### src/rtl/btb_predictor.sv
// btb_predictor: direct-mapped branch target buffer with a registered lookup port, an update port
// and a sweep FSM that clears the valid bits after reset and on flush.
module btb_predictor #(
    parameter int PC_W  = 16,
    parameter int IDX_W = 5,
    parameter int CNT_W = 2
) (
    input  logic            clk,
    input  logic            rst_n,
    input  logic            lookup_valid,
    input  logic [PC_W-1:0] lookup_pc,
    output logic            pred_valid,
    output logic            pred_hit,
    output logic            pred_taken,
    output logic [PC_W-1:0] pred_target,
    input  logic            upd_valid,
    input  logic [PC_W-1:0] upd_pc,
    input  logic            upd_taken,
    input  logic [PC_W-1:0] upd_target,
    output logic            alloc,
    output logic            evict,
    input  logic            flush_req,
    output logic            busy
);
    localparam int TAG_W   = PC_W - IDX_W;
    localparam int ENTRIES = 1 << IDX_W;

    typedef enum logic [1:0] {INIT, IDLE, FLUSH} state_t;

    state_t           state, state_nx;
    logic [IDX_W-1:0] ptr, ptr_nx;

    logic [ENTRIES-1:0] valid;
    logic [TAG_W-1:0]   tags    [ENTRIES];
    logic [PC_W-1:0]    targets [ENTRIES];
    logic [CNT_W-1:0]   ctrs    [ENTRIES];

    always_ff @(posedge clk or negedge rst_n) begin
        if (!rst_n) begin
            state <= INIT;
            ptr   <= '0;
        end else begin
            state <= state_nx;
            ptr   <= ptr_nx;
        end
    end

    always_comb begin
        state_nx = state;
        ptr_nx   = ptr;
        if (state == IDLE) begin
            state_nx = flush_req ? FLUSH : IDLE;
            ptr_nx   = '0;
        end else begin
            ptr_nx = ptr + 1'b1;
            if (&ptr) state_nx = IDLE;
        end
    end

    assign busy = state != IDLE;

    logic [IDX_W-1:0] l_idx, u_idx;
    logic [TAG_W-1:0] l_tag, u_tag;
    logic [CNT_W-1:0] u_ctr;
    logic             l_hit, u_vld, u_match, u_new;

    assign l_idx   = lookup_pc[IDX_W-1:0];
    assign l_tag   = lookup_pc[PC_W-1:IDX_W];
    assign u_idx   = upd_pc[IDX_W-1:0];
    assign u_tag   = upd_pc[PC_W-1:IDX_W];
    assign u_ctr   = ctrs[u_idx];
    assign l_hit   = !busy && valid[l_idx] && tags[l_idx] == l_tag;
    assign u_vld   = valid[u_idx];
    assign u_match = u_vld && tags[u_idx] == u_tag;
    assign u_new   = !busy && upd_valid && upd_taken && !u_match;

    // Table has no reset; the sweep owns valid while busy, updates own it otherwise.
    always_ff @(posedge clk) begin
        if (busy) begin
            valid[ptr] <= 1'b0;
        end else if (upd_valid) begin
            if (u_match) begin
                if (upd_taken) begin
                    targets[u_idx] <= upd_target;
                    if (u_ctr != '1) ctrs[u_idx] <= u_ctr + 1'b1;
                end else if (u_ctr != '0) begin
                    ctrs[u_idx] <= u_ctr - 1'b1;
                end
            end else if (upd_taken) begin
                valid[u_idx]   <= 1'b1;
                tags[u_idx]    <= u_tag;
                targets[u_idx] <= upd_target;
                ctrs[u_idx]    <= CNT_W'(1) << (CNT_W - 1);
            end
        end
    end

    always_ff @(posedge clk or negedge rst_n) begin
        if (!rst_n) begin
            pred_valid  <= 1'b0;
            pred_hit    <= 1'b0;
            pred_taken  <= 1'b0;
            pred_target <= '1;
            alloc       <= 1'b0;
            evict       <= 1'b0;
        end else begin
            pred_valid <= lookup_valid;
            if (lookup_valid) begin
                pred_hit    <= l_hit;
                pred_taken  <= l_hit && ctrs[l_idx][CNT_W-1];
                pred_target <= l_hit ? targets[l_idx] : '1;
            end
            alloc <= u_new && !u_vld;
            evict <= u_new && u_vld;
        end
    end
endmodule
### config.mk
export PLATFORM = ihp-sg13g2
export DESIGN_NAME = btb_predictor
export DESIGN_NICKNAME = d
export VERILOG_FILES = /design/src/rtl/btb_predictor.sv
export SDC_FILE = /design/constraint.sdc
export NUM_CORES = 1
export LEC_CHECK = 0
export BUFFER_PORTS_ARGS = -buffer_cell sg13g2_buf_4
export CORE_ASPECT_RATIO = 1.25
export CORE_MARGIN = 25
export CORE_UTILIZATION = 33
export CTS_CLUSTER_SIZE = 5
export DETAILED_ROUTE_END_ITERATION = 16
export GPL_ROUTABILITY_DRIVEN = 1
export PLACE_DENSITY_LB_ADDON = 0.12
export SYNTH_ARGS = -nofsm -noshare
export SYNTH_HDL_FRONTEND = slang
export SYNTH_SLANG_ARGS = --single-unit
### constraint.sdc
create_clock -name clk -period 1.9 [get_ports clk]
set_input_delay 0.19 -clock clk [delete_from_list [all_inputs] [get_ports clk]]
set_output_delay 0.19 -clock clk [all_outputs]
set_load 0.01 [all_outputs]
==> results.md, run 1 <==
* Status: finished with violations
* Violations in the final reports: fanout limit, setup timing
* Fin. Hold Viols at 0
* I/O Pins at 76
* Routed Metal3 length at 102200 um
* Syn Inst Count at 3492
* Max Buffers Root-to-Sink at 4
* Initial Util at 33.17%
* Metal2 WL at 129600 um
* Clock share of power at 44.2%
* Critical-path cell with the highest stage delay: nor2b_1
* Fin cells at 5526
* Part of the power in registers at 48.7%
* # diodes at 0
* Vias at 33.32k
* CTS tree: done
* Max-slew violations at 0
* Max-fanout violation count at 1
* Vias in the first global route at 36.22k
* Power Total at 61.95 mW
* FMAX at 445.9 MHz
* Cell area after layout at 0.1215 mm^2
* Row count at 155
* Mean Syn Cell Area at 26.15 um^2
* Die Area at 0.3322 mm^2
* Placed Cells incl. Taps at 5221
* Synth Warn # at 1
* Worst EP required at 2220 ps
* Post-synthesis sequential area ratio at 53.00%
* Data arrival time of the critical path at 2560 ps
* Routed vias/inst at 6.029
* First-pass DRT Iterations at 5
* Die H at 638.2 um
* Fin Hold WS at 163.9 ps
* Setup crit end kind: flop
* Rel. slew slack at 78.46%
* Worst-Skew Late Latency at 450 ps
* Sink Count at 988
* CTS Root Cell: buf_16
* Unique cell type count in the Yosys netlist at 33
* Share of cells above drive strength 1 at 15.51%
* Die width at 520.5 um
* CP top delay family: buffers and inverters
* Dpl hpwl at 176200 um
* # H-tree levels at 5
* Global route overflow at 0
* Cts bufs inserted at 247
* Sw Share at 16.82%
* Routed Antenna Nets at 0
* Num tapcells at 0
* Largest net degree at the start of global routing at 17
* DR WL/cell at 42.54 um
* Internal power at 51.52 mW
* Core area at 0.2753 mm^2
* Period utilization at 118.0%
* RSZ-0062 raised after global routing: yes
* Tmin final at 2243 ps
* Final wirelength at 235100 um
* Post-Syn Area at 0.09133 mm^2
* Metal4 WL at 3314 um
* Wire length of the first global-routing pass at 326800 um
* Port bufs at 75
* Drt drc at 0
* CP Launch Type: primary input
* Comb pwr share at 7.1%
* Initial antenna violation count at 0
* Static Leak at 10610 nW
* Post-layout nets at 5575
* Synth Register Bits at 988
* PwrDens at 509.7 mW/mm^2
* Starting DRT DRC Count at 1610
* Area added between synthesis and finish at 33.09%
* Clock-pin slew on the worst setup and hold paths at 20 ps
* Worst path max stage delay at 360 ps
* Critical path type: in2reg
* Worst-margin pin slew at 540.0 ps
* Setup Viol. Count Final at 466
* Setup slack after layout at -342.7 ps
* Worst Path Max Fanout at 7
* Most used cell, CP: buf_4
* Max IR drop VDD at 8189 uV
* Max-cap check violation count at 0
* Hold Path Class: in2reg
* Total GRT Usage at 9.027%
* P_sw at 10.42 mW
* Cell Chain, Critical Path: buf_4 > nor2b_1 > buf_2 > buf_1 > nand3_1 > nand4_1 > nor4_2 > xnor2_1 > buf_4 > nor2_1 > nand4_1 > buf_4 > buf_8 > nand2_2 > nand3_1 > buf_8 > buf_2 > mux2_1
* Area after DPL at 0.1086 mm^2
* Global placement routability congestion at 0.4824
* Setup skew after layout at 25.48 ps
* Number of buffers and inverters on the critical path at 8
==> registers in the layout, summed over array words and instances, names as in the netlist <==
signal and count:
targets 512, tags 352, ctrs 64, valid 32
pred_target 16, ptr 5, state 2, alloc 1
evict 1, pred_hit 1, pred_taken 1, pred_valid 1
==> what timing repair did <==
action                                  in CTS  in global routing
pin swaps                                   47                  8
setup buffers                               12                 10
endpoints found under the setup margin     495                636
hold buffers                                29                  0
gates resized for setup                     47                 35
hold endpoints to repair                   164                  0
==> cells in the mapped netlist <==
master	number	share of area, %
mux2_1	1145	23
dfrbpq_1	988	53
mux4_1	304	13
buf_1	174	1.4
nand3_1	173	1.7
buf_2	109	1.1
nor2_1	81	0.64
buf_4	73	1.2
nand4_1	53	0.63
inv_1	52	0.31
nand2_1	50	0.40
buf_8	48	1.2
a22oi_1	41	0.49
nand2b_1	36	0.36
nand2_2	28	0.33
o21ai_1	24	0.24
xnor2_1	23	0.37
nor2b_1	18	0.18
a21oi_1	15	0.15
nor4_1	14	0.17
and2_1	13	0.13
nor3_1	6	0.060
buf_16	5	0.25
and4_1	3	0.048
a221oi_1	2	0.032
and3_1	2	0.028
nor2_2	2	0.024
nor3_2	2	0.036
nor4_2	2	0.048
or2_1	2	0.020
xor2_1	2	0.032
or4_1	1	0.016
tiehi	1	0.0079
==> metal layers <==
metal / GRT usage [%] / share of wire [%]
Metal4: 0.1603 / 1.4
Metal2: 22.45 / 55
Metal5: 0 / 0.0013
Metal3: 14.28 / 43
==> power groups by stage <==
stage / Clock [mW] / Combinational (mW) / Sequential (mW)
global placement: 0 / 4.28 / 30.4
global route: 28.5 / 4.76 / 30.3
finish: 27.4 / 4.40 / 30.2
CTS: 27.6 / 4.38 / 30.2
floorplan: 0 / 2.90 / 30.3
detailed placement: 0 / 4.27 / 30.4
==> final timing paths <==
check | from | cells past startpoint | endpoint | slack (ps)
max | upd_pc[2] | 18 | ctrs[15][1] | -340
min | upd_pc[5] | 3 | tags[24][0] | 160
max reg2reg | tags[17][6] | 16 | ctrs[15][1] | -220
min reg2reg | pred_target[1] | 2 | pred_target[1] | 290
max in group asynchronous | rst_n | 4 | pred_target[10] | 950
min in group asynchronous | rst_n | 2 | state[1] | 400
==> layout by cell type (no fill, tap or decap), drive strengths merged <==
| master | synthesis | routed |
|---|---|---|
| a21oi | 15 | 15 |
| a221oi | 2 | 2 |
| a22oi | 41 | 41 |
| and2 | 13 | 13 |
| and3 | 2 | 2 |
| and4 | 3 | 3 |
| buf | 409 | 1454 |
| dfrbpq | 988 | 988 |
| dlygate4sd3 | 0 | 29 |
| inv | 52 | 53 |
| mux2 | 1145 | 1145 |
| mux4 | 304 | 304 |
| nand2 | 78 | 78 |
| nand2b | 36 | 36 |
| nand3 | 173 | 173 |
| nand4 | 53 | 53 |
| nor2 | 83 | 83 |
| nor2b | 18 | 18 |
| nor3 | 8 | 8 |
| nor4 | 16 | 16 |
| o21ai | 24 | 24 |
| or2 | 2 | 2 |
| or4 | 1 | 1 |
| tiehi | 1 | 960 |
| xnor2 | 23 | 23 |
| xor2 | 2 | 2 |
==> worst register-to-register path, delay by kind of cell, from the launching register on <==
family	cells	stage delay [ps]
AND/OR/NAND/NOR	7	820
multiplexers	2	220
flip-flops	1	180
XOR/XNOR	1	110
buffers and inverters	6	670
==> per-stage QoR <==
stage / setup TNS [ps] / setup slack (ps) / util [%]
floorplan: -4932 / -60.55 / -
global placement: -416780 / -854.0 / 39.44
detailed placement: -409420 / -845.4 / 39.44
CTS: -82150 / -244.8 / 44.00
global route: -153670 / -391.8 / 44.15
finish: -119550 / -342.7 / 44.15
==> cells by family after synthesis <==
family / Yosys count / synth area share (%)
xor+xnor: 25 / 0.3973
compound gates: 82 / 0.9062
flops: 988 / 53.00
simple gates: 486 / 4.836
buf+inv: 461 / 5.424
mux: 1449 / 35.43
other cells: 1 / 0.007947
==> final cells by class <==
type,instances,area [um^2]
fillers,15570,153800
tie cells,960,6967
inverters,52,283.0
clock inverters,1,7.258
multi-input cells,2042,38250
flip-flops and latches,988,48410
clock buffers,253,11480
repair buffers,1230,16150
(Power assumes the default switching activity.)
==> run 2, diff against run 1 <==
- CORE_MARGIN: 25 -> 35
- HOLD_SLACK_MARGIN: not set -> 0.03
- SKIP_CTS_REPAIR_TIMING: not set -> 1
==> run 2 against run 1 <==
  * The run still ends with fanout limit, setup timing unresolved
  * Sequential cell count unchanged
  * Highest routed layer unchanged
  * Final area about the same
  * Total power about the same
  * Combinational power about the same
  * Largest power group unchanged
  * Via count down 0.24%
  * Global-route usage down 0.75 points
==> results.md, run 2 (same netlist as run 1, synthesis figures left out) <==
* Status: finished with violations
* Violations in the final reports: fanout limit, setup timing
* Period utilization at 128.6% (+11 points)
* Critical-path cell with the highest stage delay: nor4_2
* Max Buffers Root-to-Sink at 4 (unchanged)
* Commonest non-fill, non-tap cells in the layout: mux2_1 (1144), dfrbpq_1 (984), tiehi (960)
* Clock-pin slew on the worst setup and hold paths at 20 ps (about the same)
* Critical path type: in2reg
* I/O Pins at 76 (unchanged)
* Hold Path Class: in2reg
* Sink Count at 988 (unchanged)
* Area added between synthesis and finish at 33.18% (about the same)
* Drt drc at 0 (unchanged)
* Fin. Hold Viols at 0 (unchanged)
* Worst-Skew Late Latency at 450 ps (about the same)
* Worst EP required at 2220 ps (about the same)
* Core Util, Final at 44.42% (+0.27 points)
* Max IR drop VDD at 11120 uV (+36%)
* Vias in the first global route at 36.11k (-0.31%)
* Post-layout nets at 5561 (-0.25%)
* Max-slew violations at 0 (unchanged)
* CP Launch Type: primary input
* Setup slack after layout at -542.7 ps (-200.0 ps)
* Initial antenna violation count at 1 (+1)
* Setup skew after layout at 24.21 ps (-1.273 ps)
* Tmin final at 2443 ps (+200.0 ps)
* Die Area at 0.3558 mm^2 (+7.1%)
* Row count at 154 (-0.65%)
* Largest net degree at the start of global routing at 17 (unchanged)
* Routed Antenna Nets at 0 (unchanged)
* # H-tree levels at 5 (unchanged)
* Global route overflow at 0 (unchanged)
* Most common cell after layout, fill and taps aside: mux2_1
* Port bufs at 75 (unchanged)
* Setup TNS at -194810 ps (-75260 ps)
* Dpl hpwl at 175000 um (-0.73%)
* Setup crit end kind: flop
* FMAX at 409.4 MHz (-8.2%)
* Max-cap check violation count at 0 (unchanged)
* Starting DRT DRC Count at 1380 (-14%)
* Pre-CTS setup slack at -1032 ps (-186.2 ps)
* Share of cells above drive strength 1 at 15.53% (+0.021 points)
* PwrDens at 509.2 mW/mm^2 (-0.10%)
* Cell Chain, Critical Path: buf_4 > buf_8 > buf_4 > mux2_1 > nand3_1 > nand4_1 > nor4_1 > xnor2_1 > nor4_2 > buf_8 > nand4_1 > buf_4 > buf_8 > buf_1 > nand2_2 > nand3_1 > buf_8 > buf_4 > mux2_1
* Initial Util at 33.35% (+0.18 points)
* Max reg flops at 512 (unchanged)
* # diodes at 0 (unchanged)
* Rel. slew slack at 77.31% (-1.2 points)
* Vias at 33.23k (-0.24%)
* Static Leak at 10510 nW (-0.96%)
* Routed vias/inst at 6.029 (about the same)
* RSZ-0062 raised after global routing: yes
* Wire length of the first global-routing pass at 324500 um (-0.70%)
* Setup Viol. Count Final at 465 (-0.21%)
* Cts bufs inserted at 247 (unchanged)
* CTS tree: done
* Largest regs: targets (512), tags (352), ctrs (64)
* Most flops, register: targets
* CTS Root Cell: buf_16
* Worst Path Max Fanout at 8 (+1)
* Worst path max stage delay at 380 ps (+20 ps)
* Core area at 0.2738 mm^2 (-0.54%)
* Worst-margin pin slew at 569.0 ps (+29.02 ps)
* Num tapcells at 0 (unchanged)
* Die H at 658.2 um (+3.1%)
* Data arrival time of the critical path at 2760 ps (+200 ps)
* DR WL/cell at 42.13 um (-0.98%)
* Max-fanout violation count at 1 (unchanged)
* Total GRT Usage at 8.279% (-0.75 points)
* First-pass DRT Iterations at 5 (unchanged)
* Die width at 540.5 um (+3.8%)
* Global placement routability congestion at 0.4875 (+1.1%)
* Final wirelength at 232200 um (-1.2%)
run 2: changes by cell type in the layout (fill, tap and decap cells not counted), sizes merged:
cell	change
buf	-13
dlygate4sd3	-1
run 2: routing by layer:
layer / wire length [um] / track usage [%] / share of wire [%] / up-vias
Metal5: 17 / 0 / 0.0073 / -
Metal2: 126800 / 20.27 / 55 / 15720
Metal3: 102000 / 13.34 / 44 / 367
Metal1: - / - / - / 17150
Metal4: 3335 / 0.1401 / 1.4 / 4
run 2: area by class of cell:
| cell class | instances | area, um^2 |
|---|---|---|
| tie | 960 | 6967 |
| clock buffer | 253 | 11480 |
| multi-input combinational | 2042 | 38190 |
| clock inverter | 1 | 7.258 |
| sequential | 988 | 48410 |
| fill | 15460 | 152200 |
| inverter | 52 | 283.0 |
| timing repair buffer | 1216 | 16300 |
run 2: per-stage QoR:
stage	hold WS, ps	std cells	total power [mW]	area, um^2
global placement	279.3	5205	34.68	108500
CTS	-219.4	5459	62.05	120000
finish	153.5	5512	61.93	121600
detailed placement	281.2	5205	34.69	108500
global route	43.06	5512	63.47	121600
floorplan	222.2	4451	33.19	98820
run 2: final timing paths:
check	depth (start not counted)	slack [ps]	end	start
worst min-delay path	3	150	tags[22][4]	upd_pc[9]
max in group asynchronous	3	1120	pred_target[0]	rst_n
worst max register to register	17	-530	ctrs[28][1]	tags[28][0]
min in group asynchronous	2	350	pred_target[5]	rst_n
worst min register to register	2	290	pred_target[0]	pred_target[0]
worst max-delay path	19	-540	ctrs[28][1]	upd_pc[0]
run 2: worst max-delay path, delay by kind of cell:
kind                      cells  cell delay (ps)
and+or+nand+nor               7             1060
xor gates and xnor gates      1              140
buffers and inverters         9             1060
muxes                         2              290
run 2: power by group:
| group | switching [mW] | internal, mW |
|---|---|---|
| Clock | 8.02 | 19.3 |
| Sequential | 0.400 | 29.8 |
| Combinational | 1.97 | 2.42 |
==> run 3, diff against run 2 <==
- REMOVE_ABC_BUFFERS: not set -> 1
==> run 3 against run 2 <==
  * The run still ends with fanout limit, setup timing unresolved
  * Via count grew 0.34%
  * Clock power is essentially flat
  * Fmax shrank 1.2%
  * Largest power group unchanged
  * Die area is the same
  * First-iteration DRC count grew 6.7%
  * Non-clock buffer count grew 48
  * Sequential cell count is the same
  * Setup slack lost 29 ps
==> results.md, run 3 (same netlist as run 1, synthesis figures left out) <==
* Commonest non-fill, non-tap cells in the layout: mux2_1 (1145), dfrbpq_1 (985), tiehi (960)
* CTS tree: done
* PwrDens at 507.3 mW/mm^2 (-0.36%)
* Hold depth at 5 (+2)
* Routed vias/inst at 5.998 (-0.52%)
* Final wirelength at 233100 um (+0.40%)
* Num tapcells at 0 (unchanged)
* Static Leak at 10500 nW (about the same)
* First-pass DRT Iterations at 5 (unchanged)
* DR WL/cell at 41.93 um (-0.46%)
* Wire length of the first global-routing pass at 323900 um (-0.20%)
* Die Area at 0.3558 mm^2 (unchanged)
* Max reg flops at 512 (unchanged)
* CP Launch Type: primary input
* Max Buffers Root-to-Sink at 4 (unchanged)
* P_sw at 10.47 mW (+0.81%)
* Total GRT Usage at 8.274% (about the same)
* Max IR drop VDD at 15770 uV (+42%)
* Data arrival time of the critical path at 2800 ps (+40 ps)
* Sink Count at 988 (unchanged)
* Max-slew violations at 0 (unchanged)
* Routed Antenna Nets at 0 (unchanged)
* Clock-pin slew on the worst setup and hold paths at 20 ps (about the same)
* Global route overflow at 0 (unchanged)
* Comb pwr share at 7.1% (about the same)
* Starting DRT DRC Count at 1472 (+6.7%)
* Filler Cells Inserted at 15.33k (-0.88%)
* # diodes at 0 (unchanged)
* Die width at 540.5 um (unchanged)
* Violations in the final reports: fanout limit, setup timing
* Area added between synthesis and finish at 33.81%
* Setup slack after layout at -571.7 ps (-29.04 ps)
* Part of the power in registers at 48.7% (about the same)
* Initial Util at 33.35% (unchanged)
* Worst Path Max Fanout at 8 (unchanged)
* Worst EP required at 2230 ps (about the same)
* Post-layout nets at 5609 (+0.86%)
* CTS Root Cell: buf_16
* Vias in the first global route at 35.98k (-0.35%)
* Worst-margin pin slew at 574.8 ps (+5.811 ps)
* Most flops, register: targets
* Clock share of power at 44.1% (about the same)
* Worst-Skew Late Latency at 450 ps (about the same)
* Largest net degree at the start of global routing at 17 (unchanged)
* FMAX at 404.6 MHz (-1.2%)
* Setup Viol. Count Final at 461 (-0.86%)
* Setup TNS at -192410 ps (+2404 ps)
* Internal power at 51.51 mW (about the same)
* Setup crit end kind: flop
* Port bufs at 75 (unchanged)
* Largest regs: targets (512), tags (352), ctrs (64)
* Global placement routability congestion at 0.4866 (-0.18%)
* Critical path type: in2reg
* Core area at 0.2738 mm^2 (unchanged)
* Initial antenna violation count at 5 (+4)
* Hold Path Class: in2reg
* Share of cells above drive strength 1 at 15.99% (+0.46 points)
* Reg2reg path depth at 15 (-2)
* Dpl hpwl at 176200 um (+0.71%)
* Period utilization at 130.1% (+1.5 points)
* Vias at 33.35k (+0.34%)
* Status: finished with violations
* Setup skew after layout at 31.95 ps (+7.737 ps)
* Max-cap check violation count at 0 (unchanged)
* Max-fanout violation count at 1 (unchanged)
* RSZ-0062 raised after global routing: yes
* Sw Share at 16.89% (+0.12 points)
* Die H at 658.2 um (unchanged)
* Row count at 154 (unchanged)
* I/O Pins at 76 (unchanged)
* Fin. Hold Viols at 0 (unchanged)
* Rel. slew slack at 77.08% (-0.23 points)
* # H-tree levels at 5 (unchanged)
* Tmin final at 2472 ps (+29.04 ps)
* Power Total at 61.99 mW (+0.10%)
* Cts bufs inserted at 247 (unchanged)
* Drt drc at 0 (unchanged)
* Most common cell after layout, fill and taps aside: mux2_1
-- run 3: per-stage QoR --
stage               utilization (%)  worst slack (ps)  cells  hold WS (ps)  instance area [um^2]
floorplan                         -             -2757   4042         222.2                 93620
global placement              39.48             -1112   5217         283.4                108100
detailed placement            39.48             -1101   5217         282.9                108100
CTS                           43.67            -556.2   5471        -213.7                119600
global route                  44.63            -622.5   5560         62.05                122200
finish                        44.63            -571.7   5560         189.2                122200
-- run 3: power groups by stage --
stage               Combinational (mW)  Clock [mW]  Sequential [mW]
finish                            4.43        27.4             30.2
global placement                  4.35           0             30.4
CTS                               4.36        27.6             30.2
global route                      4.80        28.5             30.3
floorplan                         2.19           0             30.3
detailed placement                4.33           0             30.4
-- run 3: metal layers --
metal	vias to the layer above	wire [um]	part of all wire [%]	global-route usage, %
Metal3	430	102400	44	13.38
Metal5	-	36	0.015	0
Metal4	4	4590	2.0	0.2286
Metal2	15680	126100	54	20.12
Metal1	17240	-	-	-
-- run 3: worst max-delay path, cell delays in order --
cell and delay (ps):
buf_4 130, buf_16 110, buf_8 90, buf_2 140, mux2_1 200, nand3_1 60
nand4_1 120, nor4_2 200, xnor2_1 250, nor4_2 180, buf_2 150, nand4_1 120
buf_4 140, buf_16 90, o21ai_1 80, nand3_1 170, buf_8 150, buf_4 90
mux2_1 110
-- run 3: cell type report --
cell class              instances  area [um^2]  area share [%]
flip-flops and latches        988        48410           39.61
inverters                      52        283.0          0.2316
multi-input cells            2042        38170           31.23
clock inverters                 1        7.258        0.005939
repair buffers               1264        16900           13.83
tie cells                     960         6967           5.701
clock buffers                 253        11480           9.391
-- run 3: final timing paths --
path	start	slack [ps]	endpoint
min reg2reg	pred_target[12]	290	pred_target[12]
max in group asynchronous	rst_n	1130	ptr[2]
min in group asynchronous	rst_n	430	evict
min	upd_taken	190	evict
max	upd_pc[0]	-570	ctrs[13][1]
max reg2reg	tags[28][0]	-470	ctrs[13][1]
